[config.mk]
export PLATFORM = ihp-sg13g2
export DESIGN_NAME = tile_loop_sequencer
export DESIGN_NICKNAME = d
export VERILOG_FILES = /design/src/rtl/npu_seq_pkg.sv /design/src/rtl/tile_loop_sequencer_wrap_counter.sv /design/src/rtl/tile_loop_sequencer.sv
export SDC_FILE = /design/constraint.sdc
export NUM_CORES = 1
export LEC_CHECK = 0
export BUFFER_PORTS_ARGS = -buffer_cell sg13g2_buf_4
export CAP_MARGIN = 20
export CORE_ASPECT_RATIO = 0.8
export CORE_UTILIZATION = 60
export CTS_BUF_LIST = sg13g2_buf_4
export DETAILED_ROUTE_END_ITERATION = 8
export PLACE_DENSITY = 0.83
export REMOVE_ABC_BUFFERS = 1
export SLEW_MARGIN = 20
export SYNTH_ARGS = -nofsm -noshare
export SYNTH_HDL_FRONTEND = slang
export SYNTH_SLANG_ARGS = --single-unit
[constraint.sdc]
create_clock -name clk -period 13.3 [get_ports clk]
set_input_delay 2.66 -clock clk [delete_from_list [all_inputs] [get_ports clk]]
set_output_delay 2.66 -clock clk [all_outputs]
set_load 0.005 [all_outputs]
[src/rtl/npu_seq_pkg.sv]
// Shared limits, widths, state encoding and beat layout for the NPU tile loop sequencer.
// calc_meta derives addresses and accumulator flags for one loop position.
package npu_seq_pkg;

    localparam int K         = 5;
    localparam int KK        = K * K;
    localparam int W         = 16;
    localparam int MAX_TILE  = 4;
    localparam int MAX_TILEB = 16;
    localparam int MAX_TILEC = 16;

    localparam int TW  = $clog2(MAX_TILE + 1);
    localparam int BW  = $clog2(MAX_TILEB + 1);
    localparam int CW  = $clog2(MAX_TILEC + 1);
    localparam int KLW = $clog2(KK + 1);
    localparam int TIW = $clog2(MAX_TILE);
    localparam int BIW = $clog2(MAX_TILEB);
    localparam int CIW = $clog2(MAX_TILEC);
    localparam int KIW = $clog2(KK);
    localparam int WAW = $clog2(MAX_TILEC * MAX_TILEB * KK);
    localparam int AAW = $clog2(MAX_TILE * MAX_TILE * MAX_TILEB);

    typedef enum logic [1:0] {
        ST_IDLE = 2'd0,
        ST_RUN  = 2'd1,
        ST_DONE = 2'd2
    } state_e;

    typedef struct packed {
        logic [WAW-1:0] w_addr;
        logic [AAW-1:0] a_addr;
        logic           acc_clr;
        logic           acc_wb;
        logic           last;
    } meta_t;

    typedef struct packed {
        logic [CIW-1:0] c_idx;
        logic [TIW-1:0] tr_idx;
        logic [TIW-1:0] tc_idx;
        logic [BIW-1:0] b_idx;
        logic [KIW-1:0] k_idx;
        logic [WAW-1:0] w_addr;
        logic [AAW-1:0] a_addr;
        logic           acc_clr;
        logic           acc_wb;
        logic           last;
    } beat_t;

    function automatic logic cfg_legal(input logic [TW-1:0] nbt,
                                       input logic [BW-1:0] nbb,
                                       input logic [CW-1:0] nbc);
        return (nbt != '0) && (int'(nbt) <= MAX_TILE) &&
               (nbb != '0) && (int'(nbb) <= MAX_TILEB) &&
               (nbc != '0) && (int'(nbc) <= MAX_TILEC);
    endfunction

    function automatic meta_t calc_meta(input logic [CIW-1:0] c,
                                        input logic [TIW-1:0] tr,
                                        input logic [TIW-1:0] tc,
                                        input logic [BIW-1:0] b,
                                        input logic [KIW-1:0] k,
                                        input logic [TW-1:0]  nbt,
                                        input logic [BW-1:0]  nbb,
                                        input logic [CW-1:0]  nbc);
        meta_t          m;
        logic [WAW-1:0] cb;
        logic [AAW-1:0] rc;
        cb        = WAW'(c) * WAW'(nbb) + WAW'(b);
        m.w_addr  = cb * WAW'(KK) + WAW'(k);
        rc        = AAW'(tr) * AAW'(nbt) + AAW'(tc);
        m.a_addr  = rc * AAW'(nbb) + AAW'(b);
        m.acc_clr = (b == '0) && (k == '0);
        m.acc_wb  = (BW'(b) == nbb - BW'(1)) && (k == KIW'(KK - 1));
        m.last    = m.acc_wb && (CW'(c) == nbc - CW'(1)) &&
                    (TW'(tr) == nbt - TW'(1)) && (TW'(tc) == nbt - TW'(1));
        return m;
    endfunction

endpackage

[src/rtl/tile_loop_sequencer_wrap_counter.sv]
// Up-counter with a runtime limit: wraps to 0 after limit-1; wrap flags the terminal count.
// nxt_o exposes the value the counter takes at the next edge so callers can register derived data.
module wrap_counter #(
    parameter int CNT_W = 4,
    parameter int LIM_W = 5
) (
    input  logic             clk,
    input  logic             rst,
    input  logic             clr_i,
    input  logic             en_i,
    input  logic [LIM_W-1:0] limit_i,
    output logic [CNT_W-1:0] count_o,
    output logic [CNT_W-1:0] nxt_o,
    output logic             wrap_o
);

    logic [CNT_W-1:0] count_q;
    logic [CNT_W-1:0] count_d;

    assign wrap_o = (LIM_W'(count_q) == limit_i - LIM_W'(1));

    always_comb begin
        count_d = count_q;
        if (clr_i) begin
            count_d = '0;
        end else if (en_i) begin
            count_d = wrap_o ? '0 : count_q + CNT_W'(1);
        end
    end

    always_ff @(posedge clk or posedge rst) begin
        if (rst) begin
            count_q <= '0;
        end else begin
            count_q <= count_d;
        end
    end

    assign count_o = count_q;
    assign nxt_o   = count_d;

endmodule

[src/rtl/tile_loop_sequencer.sv]
// Runtime-configured loop nest (c, tr, tc, b, k) emitting one beat per handshake; first beat 1 cycle after start.
// Beat outputs are registered and hold while out_valid && !out_ready; abort wins over a same-cycle handshake.
module tile_loop_sequencer
    import npu_seq_pkg::*;
(
    input  logic           clk,
    input  logic           rst,
    input  logic           start,
    input  logic           abort,
    input  logic [TW-1:0]  cfg_nb_tile,
    input  logic [BW-1:0]  cfg_nb_tileb,
    input  logic [CW-1:0]  cfg_nb_tilec,
    output logic           busy,
    output logic           done,
    output logic           cfg_err,
    output logic           out_valid,
    input  logic           out_ready,
    output logic [CIW-1:0] c_idx,
    output logic [TIW-1:0] tr_idx,
    output logic [TIW-1:0] tc_idx,
    output logic [BIW-1:0] b_idx,
    output logic [KIW-1:0] k_idx,
    output logic [WAW-1:0] w_addr,
    output logic [AAW-1:0] a_addr,
    output logic           acc_clr,
    output logic           acc_wb,
    output logic           last
);

    localparam logic [KLW-1:0] KK_LIM = KLW'(KK);

    state_e        state_q, state_d;
    logic          valid_q, valid_d;
    logic          err_q, err_d;
    logic [TW-1:0] nbt_q, nbt_d;
    logic [BW-1:0] nbb_q, nbb_d;
    logic [CW-1:0] nbc_q, nbc_d;
    meta_t         meta_q, meta_d;
    beat_t         beat;

    logic [CIW-1:0] cnt_c, nxt_c;
    logic [TIW-1:0] cnt_tr, nxt_tr, cnt_tc, nxt_tc;
    logic [BIW-1:0] cnt_b, nxt_b;
    logic [KIW-1:0] cnt_k, nxt_k;
    logic           wrap_c, wrap_tr, wrap_tc, wrap_b, wrap_k;
    logic           hs, final_hs, adv, clr;
    logic           en_b, en_tc, en_tr, en_c;

    assign hs       = (state_q == ST_RUN) && valid_q && out_ready && !abort;
    assign final_hs = hs && wrap_c && wrap_tr && wrap_tc && wrap_b && wrap_k;
    assign adv      = hs && !final_hs;
    assign clr      = ((state_q == ST_IDLE) && start) || ((state_q != ST_IDLE) && abort);

    // Carry ripples outward only when every inner index sits at its terminal count.
    assign en_b  = adv  && wrap_k;
    assign en_tc = en_b && wrap_b;
    assign en_tr = en_tc && wrap_tc;
    assign en_c  = en_tr && wrap_tr;

    wrap_counter #(.CNT_W(KIW), .LIM_W(KLW)) u_cnt_k (
        .clk(clk), .rst(rst), .clr_i(clr), .en_i(adv), .limit_i(KK_LIM),
        .count_o(cnt_k), .nxt_o(nxt_k), .wrap_o(wrap_k)
    );

    wrap_counter #(.CNT_W(BIW), .LIM_W(BW)) u_cnt_b (
        .clk(clk), .rst(rst), .clr_i(clr), .en_i(en_b), .limit_i(nbb_q),
        .count_o(cnt_b), .nxt_o(nxt_b), .wrap_o(wrap_b)
    );

    wrap_counter #(.CNT_W(TIW), .LIM_W(TW)) u_cnt_tc (
        .clk(clk), .rst(rst), .clr_i(clr), .en_i(en_tc), .limit_i(nbt_q),
        .count_o(cnt_tc), .nxt_o(nxt_tc), .wrap_o(wrap_tc)
    );

    wrap_counter #(.CNT_W(TIW), .LIM_W(TW)) u_cnt_tr (
        .clk(clk), .rst(rst), .clr_i(clr), .en_i(en_tr), .limit_i(nbt_q),
        .count_o(cnt_tr), .nxt_o(nxt_tr), .wrap_o(wrap_tr)
    );

    wrap_counter #(.CNT_W(CIW), .LIM_W(CW)) u_cnt_c (
        .clk(clk), .rst(rst), .clr_i(clr), .en_i(en_c), .limit_i(nbc_q),
        .count_o(cnt_c), .nxt_o(nxt_c), .wrap_o(wrap_c)
    );

    always_comb begin
        state_d = state_q;
        valid_d = valid_q;
        err_d   = err_q;
        nbt_d   = nbt_q;
        nbb_d   = nbb_q;
        nbc_d   = nbc_q;
        meta_d  = meta_q;
        case (state_q)
            ST_IDLE: begin
                if (start) begin
                    if (cfg_legal(cfg_nb_tile, cfg_nb_tileb, cfg_nb_tilec)) begin
                        state_d = ST_RUN;
                        valid_d = 1'b1;
                        err_d   = 1'b0;
                        nbt_d   = cfg_nb_tile;
                        nbb_d   = cfg_nb_tileb;
                        nbc_d   = cfg_nb_tilec;
                        meta_d  = calc_meta('0, '0, '0, '0, '0,
                                            cfg_nb_tile, cfg_nb_tileb, cfg_nb_tilec);
                    end else begin
                        state_d = ST_DONE;
                        err_d   = 1'b1;
                    end
                end
            end
            ST_RUN: begin
                if (abort) begin
                    state_d = ST_IDLE;
                    valid_d = 1'b0;
                    meta_d  = '0;
                end else if (final_hs) begin
                    state_d = ST_DONE;
                    valid_d = 1'b0;
                end else if (adv) begin
                    meta_d = calc_meta(nxt_c, nxt_tr, nxt_tc, nxt_b, nxt_k,
                                       nbt_q, nbb_q, nbc_q);
                end
            end
            ST_DONE: begin
                state_d = ST_IDLE;
                if (abort) begin
                    meta_d = '0;
                end
            end
            default: begin
                state_d = ST_IDLE;
                valid_d = 1'b0;
            end
        endcase
    end

    always_ff @(posedge clk or posedge rst) begin
        if (rst) begin
            state_q <= ST_IDLE;
            valid_q <= 1'b0;
            err_q   <= 1'b0;
            nbt_q   <= '0;
            nbb_q   <= '0;
            nbc_q   <= '0;
            meta_q  <= '0;
        end else begin
            state_q <= state_d;
            valid_q <= valid_d;
            err_q   <= err_d;
            nbt_q   <= nbt_d;
            nbb_q   <= nbb_d;
            nbc_q   <= nbc_d;
            meta_q  <= meta_d;
        end
    end

    always_comb begin
        beat         = '0;
        beat.c_idx   = cnt_c;
        beat.tr_idx  = cnt_tr;
        beat.tc_idx  = cnt_tc;
        beat.b_idx   = cnt_b;
        beat.k_idx   = cnt_k;
        beat.w_addr  = meta_q.w_addr;
        beat.a_addr  = meta_q.a_addr;
        beat.acc_clr = meta_q.acc_clr;
        beat.acc_wb  = meta_q.acc_wb;
        beat.last    = meta_q.last;
    end

    assign busy      = (state_q != ST_IDLE);
    assign done      = (state_q == ST_DONE);
    assign cfg_err   = err_q;
    assign out_valid = valid_q;
    assign c_idx     = beat.c_idx;
    assign tr_idx    = beat.tr_idx;
    assign tc_idx    = beat.tc_idx;
    assign b_idx     = beat.b_idx;
    assign k_idx     = beat.k_idx;
    assign w_addr    = beat.w_addr;
    assign a_addr    = beat.a_addr;
    assign acc_clr   = beat.acc_clr;
    assign acc_wb    = beat.acc_wb;
    assign last      = beat.last;

endmodule

======== Word-level counts from Yosys, hierarchy flattened ========
Cells that the tools add are included.
word-level totals
  logic and storage cells ................. 128
  register bits ........................... 58
  output and inout port bits .............. 45
  bits of input ports ..................... 18
operators by class
  add/subtract/negate cells ............... 12
  reduce and logical (&&, ||, !) cells .... 41
  $mul .................................... 4
  equal/unequal tests ..................... 18
  order comparisons ....................... 3
  multiplexer cells ....................... 33
  bitwise gates (word level) .............. 1
operator list
  kind                                                 number
  2-to-1 mux 24 bit                                    6
  one-hot mux 24 bit (3 select lines)                  1
  logical AND 1 bit                                    25
  2-to-1 mux 4 bit                                     6
  == test 4 x 5 -> 1 bit                               4
  2-to-1 mux 2 bit                                     10
  2-to-1 mux 5 bit                                     3
  adder 13 x 5 -> 13 bit                               1
  multiplier 10 x 5 -> 13 bit (second input constant)  1
  == test 2 x 3 -> 1 bit                               4
  adder 9 x 4 -> 10 bit                                1
  == test 5 bit (second input constant)                2
  <= comparator 5 bit (second input constant)          2
  nonzero test 5 bit                                   2
  subtractor 5 x 1 -> 5 bit (second input constant)    2
  multiplier 4 x 5 -> 9 bit                            1
  inequality test 3 bit (second input constant)        3
  adder 4 x 1 -> 4 bit (second input constant)         2
  adder 8 x 4 -> 8 bit                                 1
  multiplier 6 x 5 -> 8 bit                            1
  adder 5 x 2 -> 6 bit                                 1
  AND reduction 6 bit                                  1
  nonzero test 3 bit                                   2
  adder 5 x 1 -> 5 bit (second input constant)         1
  other kinds (21)                                     29

======== Depth between registers and ports, before layout ========
Gate-level depths: netlist (run 1).
  word-level depth ........................ 25
  mapped depth ............................ 30
  depth with buffers taken out ............ 21

======== Modules after synthesis ========
Synthesis (run 1) repeated with hierarchy kept, for this count alone.
unflattened totals
  cell total of the unflattened synthesis .. 1076
  area, all modules ....................... 13304.0 um2
modules (own cells, without submodules)
  module                       area an instance (um2)  sequential area each (um2)  cells each  times used
  tile_loop_sequencer          10889.2                 2008.5                      907         1
  wrap_counter (u_cnt_b ...)   569.7                   196.0                       40          2
  wrap_counter (u_cnt_k)       647.7                   244.9                       43          1
  wrap_counter (u_cnt_tc ...)  313.9                   98.0                        23          2

======== Worst setup path before layout (run 1) ========
Ideal clock, no wire load.
  path type ............................... input to register
  from .................................... in abort
  to ...................................... reg meta_q (netlist bit w_addr[11])
  data required time ...................... 13175 ps
  setup time .............................. 125 ps
  data arrival time ....................... 6009 ps
  slack ................................... 7166 ps
  buffers on the path ..................... 7
  stages .................................. 27
  path through ............................ nor2_2 -> and4_1 -> buf_8 -> nand2_2 -> buf_8 -> nor4_2 -> a21oi_2 -> a221oi_1 -> and4_1 -> buf_1 -> mux2_1 -> a22oi_1 -> buf_1 -> nand3_1 -> nand4_1 -> buf_2 -> a21o_1 -> buf_1 -> xnor2_1 -> buf_1 -> mux2_1 -> or4_1 -> nand2_1 -> and3_1 -> a21o_2 -> a21o_1 -> nand3_1
between the ends
  cells in the longest elaborated chain, start to end .. 23
  elaborated cells on any way between the ends .. 33
  those cells by class .................... add/sub: 2; mul: 2; eq/ne: 3; mux: 10; reduce/logical: 16
RTL lines
  what                                 line                        RTL
  start: declaration                   tile_loop_sequencer.sv:9    input logic abort,
  zero test 1 bit                      tile_loop_sequencer.sv:49   assign hs = (state_q == ST_RUN) && valid_q && out_ready && !abort;
  logical AND 1 bit                    tile_loop_sequencer.sv:49
  logical AND 1 bit (5 in a row)       tile_loop_sequencer.sv:50   assign final_hs = hs && wrap_c && wrap_tr && wrap_tc && wrap_b && wrap_k;
  zero test 1 bit                      tile_loop_sequencer.sv:51   assign adv = hs && !final_hs;
  logical AND 1 bit                    tile_loop_sequencer.sv:51
  logical AND 1 bit                    tile_loop_sequencer.sv:55   assign en_b = adv && wrap_k;
  logical AND 1 bit                    tile_loop_sequencer.sv:56   assign en_tc = en_b && wrap_b;
  logical AND 1 bit                    tile_loop_sequencer.sv:57   assign en_tr = en_tc && wrap_tc;
  [... 3 more ...]                     --
  multiplier 4 x 5 -> 9 bit            npu_seq_pkg.sv:69           cb = WAW'(c) * WAW'(nbb) + WAW'(b);
  adder 9 x 4 -> 10 bit                npu_seq_pkg.sv:69
  multiplier 10 x 5 -> 13 bit          npu_seq_pkg.sv:70           m.w_addr = cb * WAW'(KK) + WAW'(k);
  adder 13 x 5 -> 13 bit               npu_seq_pkg.sv:70
  2-to-1 mux 24 bit                    tile_loop_sequencer.sv:119  end else if (adv) begin
  2-to-1 mux 24 bit                    tile_loop_sequencer.sv:116  end else if (final_hs) begin
  2-to-1 mux 24 bit                    tile_loop_sequencer.sv:112  if (abort) begin
  one-hot mux 24 bit (3 select lines)  tile_loop_sequencer.sv:93   case (state_q)
  end signal: assignment               tile_loop_sequencer.sv:153  meta_q <= meta_d;
  end: declaration                     tile_loop_sequencer.sv:38   meta_t meta_q, meta_d;
Parallel ways exist; a longest one is shown, timed or not. The select of a mux whose other input is x is not followed.
A chain may end at the register's enable or synchronous reset.

======== Worst setup path after layout (run 1) ========
Same ends and word-level chain as after synthesis.

==> results.cfg, run 1 <==
[finish]
nets = 1404
multi_input_area_um2 = 11400
flow.area_growth_from_synthesis_pct = 4.97
utilization_pct = 65.3
n_fill_cell = 1404
final-instance-count-excl-fill = 1390
sequential_cell_area_um2 = 2840
antennaDiodeCount = 0
drive_gt1_share_pct = 7.19

[synth]
syn_inst = 1332
simple_logic_cell_fraction_of_the_synthesized_area_pct = 35.5
synth_mux_area_share_pct = 4.29
syn_avg_cell_area_um2 = 11.8
mappedNetlistArea_um2 = 15700
yosysUniqueCellTypes = 38
synth_comb_area_leader = simple AND/OR/NAND/NOR gates
yosysWarningCount = 1
synth-compound-area-share_pct = 22.9
synth_seq_area_share_pct = 18.2
synth_xor_area_share_pct = 10.1
postSynthRegisterBits = 58

[clock_tree]
clock_pin_slew_reported_for_the_worst_setup_and_hold_paths_after_clock_tree_synthesis_ns = 0.04
clk-insertion-delay-late_ns = 0.29
cts_tree = built
cts_resized = 0
cts_sinks = 58
cts_hold_buf = 0
htree_levels = 4
cts.path.max_buffers = 2
cts_made_buffers = 17
cts_root_buffer = buf_4
cts_post_setup_buffers_inserted = 0

[sta]
period_utilisation_layout_pct = 53.4
hold_violations = 0
grt_setup_unrepaired = no
setup_viol = 0
drv_fanout = 1
finalWorstSetupSlack_ns = 6.19
tns_ns = 0
maxSlewHeadroom_pct = 70.4
final-max-slew-violation-count = 0
max_slew.worst_pin.slew_ns = 0.741
clock_period_minus_worst_slack_ns = 7.11
worst_clock_skew_ns = 0.0102
max_freq_mhz = 141

[global_route]
gr-usage-metal3_pct = 21.0
total_global_routing_overflow = 0
grt_first_pass_wirelength_mm = 59.3
first_global_vias = 9542
grt.total_usage_pct = 12.6
maximum_number_of_pins_on_one_net_before_global_route_repair = 17
grt_most_used_layer = Metal2
grt_use_metal4_pct = 0.439
initial_antenna_violation_count = 0
grt_use_metal2_pct = 30.0

[worst_setup_path]
crit_path_top_delay_cell = a221oi_1
critical_path_peak_fanout = 8
crit_required_ns = 13.47
cp_data_arrival_time_ns = 7.28
cp_common_cell = buf_1
path_buf_inv = 6
critical_path.endpoint_type = flop
path_delay_family = simple AND/OR/NAND/NOR gates
critPathMaxStageDelay_ns = 0.44
worstSetupStartpointType = input pin
critical_path_class = input pin to flop

[floorplanning]
core_area_um2 = 25200
initial_utilization_pct = 62.2
num_tap_cells = 0
chipWidth_um = 216
fp.dieArea_um2 = 38700
die_height_um = 179
design.portCount = 63
rows = 37

[pwr]
p_leak_nw = 614
pd_cells_nw_per_um2 = 34.3
total_power_uw = 564
max-vdd-ir-drop_mv = 0.540

[flow_run]
cap_viol_max_count = 0

[route]
totalWireLength_mm = 36.2
routed_wire_length_per_instance_um = 26.1
drc = 0
drtAntennaViolNets = 0
drt_pre_antenna_iters = 5
vias_per_cell = 7.19
first_iter_violations = 804
dr_total_vias = 10000

[placement]
place_inst = 1367
gp_congestion = 0.554
hpwl_mm = 29.2
post-place-ws_ns = 6.03
port-buffer-count = 62

[run_status]
outcome = finished, violations left
violated_checks = max-fanout violations

[worst_hold_path]
min_path_type = flop to flop
layout make-up:
| cell class | count | area share (%) |
|---|---|---|
| clock inverter | 6 | 0.199 |
| inverter | 45 | 1.50 |
| clock buffer | 17 | 1.50 |
| timing repair buffer | 167 | 10.1 |
| sequential | 58 | 17.3 |
| multi-input combinational | 1097 | 69.4 |
registers in the layout, summed over array words and instances (netlist names):
| signal | flops |
|---|---|
| cfg_err | 1 |
| acc_wb | 1 |
| a_addr | 8 |
| u_cnt_b.count_o | 4 |
| state_q | 2 |
| u_cnt_tr.count_o | 2 |
| nbb_q | 5 |
| last | 1 |
| nbc_q | 5 |
| out_valid | 1 |
| nbt_q | 3 |
| w_addr | 13 |
| acc_clr | 1 |
| u_cnt_c.count_o | 4 |
| u_cnt_k.count_o | 5 |
| u_cnt_tc.count_o | 2 |
report_power, final:
| group | internal [mW] | switching (mW) |
|---|---|---|
| Sequential | 0.259 | 0.0188 |
| Clock | 0.0478 | 0.0476 |
| Combinational | 0.0667 | 0.123 |
| Total | 0.373 | 0.190 |
cell usage in the layout (no fill, tap or decap), types with 28 or more instances in the layout:
cell / synthesis / final
buf_1: 81 / 105
mux2_1: 37 / 37
xor2_1: 28 / 28
nand4_1: 36 / 36
buf_4: 10 / 79
a21o_1: 40 / 40
a21oi_1: 106 / 106
xnor2_1: 81 / 81
inv_1: 44 / 50
nand2_1: 135 / 135
nor3_1: 42 / 42
nor4_1: 35 / 35
a221oi_1: 44 / 44
and2_1: 36 / 36
a22oi_1: 30 / 30
o21ai_1: 122 / 122
nor2_1: 116 / 116
nand3_1: 66 / 66
dfrbpq_1: 58 / 58
Yosys cell counts, drive strengths merged:
| library cell | count | area, um^2 |
|---|---|---|
| nand2 | 138 | 1010 |
| buf | 132 | 1160 |
| o21ai | 122 | 1110 |
| nor2 | 119 | 875 |
| a21oi | 108 | 991 |
| xnor2 | 81 | 1180 |
| nand3 | 66 | 599 |
| dfrbpq | 58 | 2840 |
| nor3 | 46 | 446 |
| inv | 45 | 247 |
| a221oi | 44 | 639 |
| a21o | 41 | 523 |
| nor4 | 39 | 468 |
| and2 | 37 | 337 |
| mux2 | 37 | 671 |
| nand4 | 36 | 392 |
| a22oi | 30 | 325 |
| xor2 | 28 | 406 |
| nand2b | 24 | 218 |
| or2 | 20 | 181 |
| and4 | 18 | 261 |
| and3 | 17 | 216 |
| nor2b | 14 | 134 |
| nand3b | 12 | 152 |
| or3 | 11 | 140 |
| or4 | 9 | 131 |
worst reg2reg max path, stage by stage, from the launching register on:
cell	delay [ns]
dfrbpq_1	0.33
buf_1	0.24
nor2b_1	0.14
a221oi_1	0.08
a21o_1	0.13
buf_1	0.15
nor3_1	0.37
buf_1	0.22
buf_1	0.20
a21oi_1	0.20
a221oi_1	0.25
a21o_1	0.15
a21o_1	0.12
nand4_1	0.33
nand3_1	0.13
nand4_1	0.17
buf_1	0.17
a221oi_1	0.44
buf_1	0.25
nand2b_1	0.10
mux2_1	0.13
a22oi_1	0.11
or2_1	0.13
nand3_1	0.10
a21o_2	0.17
a21o_1	0.12
nand3_1	0.04
cell families after synthesis:
family,Yosys count
flip-flops,58
multiplexers,37
XOR/XNOR,109
AO/OA/AOI/OAI,345
AND/OR/NAND/NOR,606
buffers and inverters,177
metrics by stage:
stage                     instance area, um^2  hold WS (ns)
after detailed placement                16200         0.278
after CTS                               16400         0.290
after floorplan                         14500         0.268
after global routing                    16400         0.302
final                                   16400         0.288
after global placement                  16200         0.273
routing by layer:
layer / vias to the layer above / wire length, um
Metal4: 20 / 2940
Metal5: - / 154
Metal3: 580 / 16800
Metal1: 4867 / -
Metal2: 4534 / 16300
path summary, 6_finish.rpt:
kind | from | endpoint | slack [ns] | cells past startpoint
setup / recovery | abort | w_addr[11] | 6.19 | 26
hold / removal | a_addr[7] | a_addr[7] | 0.29 | 2
setup reg to reg | nbb_q[0] | w_addr[11] | 8.23 | 26
hold reg to reg | a_addr[7] | a_addr[7] | 0.29 | 2
max in group asynchronous | rst | nbb_q[4] | 9.76 | 5
min in group asynchronous | rst | w_addr[4] | 2.70 | 2
(Power assumes the default switching activity.)
==> inputs of run 2 (changes only) <==
CORE_UTILIZATION = 59   (was 60)
PLACE_DENSITY = 0.85   (was 0.83)
clock period = 6.3 ns   (was 13.3 ns; I/O delays follow)
==> run 2 against run 1 <==
Compared with the run above:
- the run still ends with max-fanout violations unresolved
- via count rose by 1.2%
- first-iteration DRC count fell by 4.4%
- critical path type unchanged
- clock power rose by 120%
- setup slack got worse by 5.4 ns
- critical path depth fell by 2
- wire length rose by 1.7%
- largest cell class unchanged
- global-route usage fell by 0.33 points
- highest routed layer unchanged
- cell count rose by 0.50%
- largest power group unchanged
==> results.cfg, run 2 (same netlist as run 1, synthesis figures left out) <==
[global_route]
gr-usage-metal3_pct = 19.7
grt_first_pass_wirelength_mm = 59.4
grt.total_usage_pct = 12.3
total_global_routing_overflow = 0
initial_antenna_violation_count = 0
maximum_number_of_pins_on_one_net_before_global_route_repair = 17
grt_use_metal2_pct = 29.9
grt_use_metal4_pct = 0.705
grt_most_used_layer = Metal2
first_global_vias = 9587

[pwr]
p_int_uw = 790
max-vdd-ir-drop_mv = 1.85
pd_cells_nw_per_um2 = 72.6
p_seq_share_pct = 48.7
power.switching_uw = 407
p_leak_nw = 670
share_comb_of_total_power_pct = 33.9
pwr-share-clk_pct = 17.4
swShare_pct = 34.0

[sta]
max_slew.worst_pin.slew_ns = 0.647
tns_ns = 0
drv_fanout = 1
maxSlewHeadroom_pct = 74.2
grt_setup_unrepaired = no
clock_period_minus_worst_slack_ns = 5.54
setup_viol = 0
worst_clock_skew_ns = 0.0185
hold_violations = 0
period_utilisation_layout_pct = 88.0
final-max-slew-violation-count = 0
max_freq_mhz = 180

[clock_tree]
cts_sinks = 58
cts_hold_buf = 0
cts_made_buffers = 17
cts_resized = 0
cts_root_buffer = buf_4
cts_post_setup_buffers_inserted = 0
cts.path.max_buffers = 2
htree_levels = 4
cts_tree = built
clk-insertion-delay-late_ns = 0.29
clock_pin_slew_reported_for_the_worst_setup_and_hold_paths_after_clock_tree_synthesis_ns = 0.04

[floorplanning]
chipWidth_um = 217
rows = 38
core_area_um2 = 26100
fp.dieArea_um2 = 39200
initial_utilization_pct = 60.1
num_tap_cells = 0
die_height_um = 181
design.portCount = 63

[run_status]
violated_checks = max-fanout violations
outcome = finished, violations left

[finish]
multi_input_area_um2 = 11400
n_fill_cell = 1450
leading_cell_types_in_the_layout_fill_and_taps_excluded = nand2_1, o21ai_1, nor2_1, buf_1, a21oi_1
drive_gt1_share_pct = 7.23
flow.area_growth_from_synthesis_pct = 5.31
largest_register_ffs = 13
antennaDiodeCount = 0
nets = 1411
layout_commonest_cell = nand2_1
layout.cell_area.non_filler_um2 = 16500
sequential_cell_area_um2 = 2840

[route]
drt_pre_antenna_iters = 7
metal3RoutedLength_mm = 16.5
drc = 0
totalWireLength_mm = 36.9
drtAntennaViolNets = 0
wl_metal4_mm = 2.88
vias_per_cell = 7.25
dr_total_vias = 10100
routed_wire_length_per_instance_um = 26.4
drt-metal2-wl_mm = 17.3
first_iter_violations = 769

[worst_setup_path]
critical_path.endpoint_type = flop
worstSetupStartpointType = input pin
critical_path_peak_fanout = 8
cp_data_arrival_time_ns = 5.71
critical_path_class = input pin to flop
crit_required_ns = 6.47

[placement]
gp_congestion = 0.559
port-buffer-count = 62
hpwl_mm = 29.5
post_dp_cell_area_um2 = 16200

[worst_hold_path]
min_path_type = flop to flop

[flow_run]
cap_viol_max_count = 0
## run 2: worst max-delay path, stage by stage
cell and delay (ns):
buf_4 0.07, nor2_2 0.08, and4_1 0.28, nand2_2 0.14, buf_1 0.17, nor4_1 0.57, a21oi_1 0.22, nor2_1 0.23
a21o_1 0.20, a21o_1 0.12, nand4_1 0.35, o21ai_1 0.18, nand4_1 0.22, xnor2_1 0.25, buf_1 0.22, buf_1 0.20
inv_1 0.11, a221oi_1 0.17, a22oi_1 0.14, nand2_1 0.07, and3_1 0.16, a21o_2 0.13, a21o_1 0.10, nand3_1 0.07
## run 2: area by class of cell
class / instances / share of cell area, %
clock buffers: 17 / 1.50
clock inverters: 6 / 0.198
inverters: 45 / 1.50
multi-input cells: 1097 / 69.2
flip-flops and latches: 58 / 17.2
repair buffers: 174 / 10.4
## run 2: path summary, 6_finish.rpt
check | from | endpoint | slack, ns | cells past startpoint
min in group asynchronous | rst | u_cnt_b.count_o[2] | 1.38 | 2
hold reg to reg | a_addr[6] | a_addr[6] | 0.29 | 2
setup reg to reg | nbt_q[1] | w_addr[11] | 1.29 | 27
max in group asynchronous | rst | w_addr[11] | 4.19 | 5
setup / recovery | abort | w_addr[11] | 0.76 | 24
hold / removal | a_addr[6] | a_addr[6] | 0.29 | 2
## run 2: per-stage QoR
step	std cells	util (%)	hold slack, ns	worst slack [ns]	power, mW
2_1_floorplan	1200	-	0.268	0.395	0.832
3_3_place_gp	1374	62.2	0.273	0.775	0.968
3_5_place_dp	1374	62.2	0.279	0.643	0.980
4_1_cts	1397	63.2	0.291	0.938	1.19
5_1_grt	1397	63.2	0.304	0.446	1.25
6_report	1397	63.2	0.287	0.756	1.20
## run 2: power groups by stage
| stage | Combinational (mW) | Sequential, mW | Clock (mW) |
|---|---|---|---|
| finish | 0.406 | 0.583 | 0.208 |
| global route | 0.441 | 0.586 | 0.227 |
| CTS | 0.394 | 0.582 | 0.211 |
| detailed placement | 0.392 | 0.588 | 0 |
| global placement | 0.382 | 0.586 | 0 |
| floorplan | 0.222 | 0.610 | 0 |
## run 2: metal layers
metal,vias up,part of all wire (%)
Metal5,-,0.57
Metal4,36,7.8
Metal3,596,45
Metal2,4598,47
Metal1,4894,-
==> inputs of run 3 (changes only) <==
ABC_AREA = 1   (was default)
CORE_UTILIZATION = 56   (was 59)
PLACE_DENSITY = 0.84   (was 0.85)
==> run 3 against run 2 <==
Compared with the run above:
- the run still ends with max-fanout violations unresolved
- setup slack better by 0.30 ns
- clock skew shrank 0.0092 ns
- register-to-register slack gained 0.12 ns
- die area down 27%
- area after synthesis down 35%
- sequential cell count unchanged
- sequential share of layout area grew 8.0 points
- utilization up 0.99 points
- synthesized cell count shrank 34%
- largest power group unchanged
- highest routed layer is now Metal4
==> results.cfg, run 3 <==
[floorplanning]
fp.dieArea_um2 = 28700
die_height_um = 155
initial_utilization_pct = 57.6
rows = 31
design.portCount = 63
num_tap_cells = 0
core_area_um2 = 17500
chipWidth_um = 185

[sta]
max_freq_mhz = 191
tns_ns = 0
hold_violations = 0
setup_viol = 0
grt_setup_unrepaired = no
drv_fanout = 1
max_slew.worst_pin.slew_ns = 0.373
worst_clock_skew_ns = 0.00934
maxSlewHeadroom_pct = 85.1
period_utilisation_layout_pct = 83.3
clock_period_minus_worst_slack_ns = 5.25
whs_ns = 0.292
final-max-slew-violation-count = 0

[run_status]
violated_checks = max-fanout violations
outcome = finished, violations left

[worst_setup_path]
critical_path_class = input pin to flop
worstSetupStartpointType = input pin
cp_common_cell = nand2_2
crit_required_ns = 6.47
crit_path_top_delay_cell = nand4_1
critical_path.endpoint_type = flop
critical_path_peak_fanout = 6
cp_data_arrival_time_ns = 5.42
critPathMaxStageDelay_ns = 0.37

[route]
drt_pre_antenna_iters = 4
routed_wire_length_per_instance_um = 20.0
drc = 0
first_iter_violations = 201
dr_total_vias = 5430
drtAntennaViolNets = 0
totalWireLength_mm = 19.3
vias_per_cell = 5.63

[finish]
final-instance-count-excl-fill = 965
utilization_pct = 64.2
largest_register_ffs = 13
drive_gt1_share_pct = 14.2
layout.cell_area.non_filler_um2 = 11300
flow.area_growth_from_synthesis_pct = 11.5
nets = 979
antennaDiodeCount = 0
layout_commonest_cell = nand2_1
leading_cell_types_in_the_layout_fill_and_taps_excluded = nand2_1, inv_1, nor2_1, buf_4, nand3_1

[synth]
postSynth.topFlopCell = dfrbpq_1
netlist.area_leader.share_pct = 28.1
yosys-top-cells-count = nand2_1, inv_1, nor2_1
mappedNetlistArea_um2 = 10100
postSynthRegisterBits = 58
yosysUniqueCellTypes = 32
synth_largest_area_cell = dfrbpq_1
post_synth_main_area_contributors = dfrbpq_1, nand2_1, xnor2_1, nor2_1, nand3_1
yosysWarningCount = 1
post-synth-top-count-cell = nand2_1
syn_inst = 875
synth_seq_area_share_pct = 28.1
syn_avg_cell_area_um2 = 11.6

[clock_tree]
cts_post_setup_buffers_inserted = 0
cts_hold_buf = 0
cts_sinks = 58
htree_levels = 4
cts.path.max_buffers = 2
cts_tree = built
clock_pin_slew_reported_for_the_worst_setup_and_hold_paths_after_clock_tree_synthesis_ns = 0.04
cts_root_buffer = buf_4
cts_resized = 0
cts_made_buffers = 17
clk-insertion-delay-late_ns = 0.29

[pwr]
p_leak_nw = 440
swShare_pct = 29.9
pwr-share-clk_pct = 17.7
p_seq_share_pct = 53.7
power.switching_uw = 340
share_comb_of_total_power_pct = 28.6
pd_cells_nw_per_um2 = 101
p_int_uw = 797
max-vdd-ir-drop_mv = 1.91

[flow_run]
cap_viol_max_count = 0

[global_route]
grt_first_pass_wirelength_mm = 32.2
first_global_vias = 5611
grt.total_usage_pct = 9.39
maximum_number_of_pins_on_one_net_before_global_route_repair = 17
total_global_routing_overflow = 0
initial_antenna_violation_count = 0

[placement]
place_inst = 942
port-buffer-count = 62
gp_congestion = 0.510
hpwl_mm = 15.8
post_dp_cell_area_um2 = 11000

[worst_hold_path]
min_path_type = flop to flop
## run 3: changes by cell type in the layout (fill, tap and decap cells not counted), sizes merged, moves of 38 or more
cell,before,now
a21o,41,3
a21oi,108,34
a221oi,44,1
buf,191,101
inv,51,130
nand2,138,206
o21ai,122,53
## run 3: final timing paths
check	to	start	slack, ns	cells past startpoint
hold / removal	w_addr[2]	w_addr[2]	0.29	2
hold reg to reg	w_addr[2]	w_addr[2]	0.29	2
min in group asynchronous	u_cnt_b.count_o[2]	rst	1.36	2
max in group asynchronous	w_addr[7]	rst	4.17	5
setup reg to reg	w_addr[12]	nbb_q[1]	1.41	42
setup / recovery	w_addr[12]	abort	1.05	39
## run 3: cells by family after synthesis
| group | count (synthesis) | synth area share, % |
|---|---|---|
| AO/OA/AOI/OAI | 94 | 8.76 |
| XOR/XNOR | 104 | 14.9 |
| buffers and inverters | 141 | 8.56 |
| flip-flops | 58 | 28.1 |
| multiplexers | 4 | 0.718 |
| AND/OR/NAND/NOR | 474 | 38.9 |
## run 3: layer usage
metal,vias up,wire length [um],GRT usage [%],share of wire (%)
Metal5,-,0,0,0
Metal4,0,464,0,2.4
Metal3,86,9130,16.3,47
Metal2,2393,9670,21.8,50
Metal1,2951,-,-,-
## run 3: layout make-up
class                      instances  area [um^2]
clock buffer                      17          247
clock inverter                     6         32.7
fill                             979         6280
inverter                         124          691
multi-input combinational        676         6400
sequential                        58         2840
timing repair buffer              84         1060
## run 3: stage by stage
stage | power (mW) | setup WS [ns]
floorplan | 0.820 | 1.44
global placement | 0.926 | 0.978
detailed placement | 0.934 | 0.866
CTS | 1.14 | 1.14
global route | 1.20 | 0.568
finish | 1.14 | 1.05
## run 3: power by group through the flow
| stage | registers, mW | logic [mW] | clock network, mW |
|---|---|---|---|
| after detailed placement | 0.617 | 0.317 | 0 |
| after global placement | 0.615 | 0.312 | 0 |
| after CTS | 0.611 | 0.319 | 0.205 |
| after floorplan | 0.614 | 0.206 | 0 |
| after global routing | 0.616 | 0.358 | 0.224 |
| final | 0.611 | 0.325 | 0.202 |
## run 3: worst max-delay path, delay by kind of cell
kind / cells / cell delay, ns
AND/OR/NAND/NOR: 29 / 3.04
AO/OA/AOI/OAI: 2 / 0.22
XOR/XNOR: 5 / 0.71
buffers and inverters: 3 / 0.17
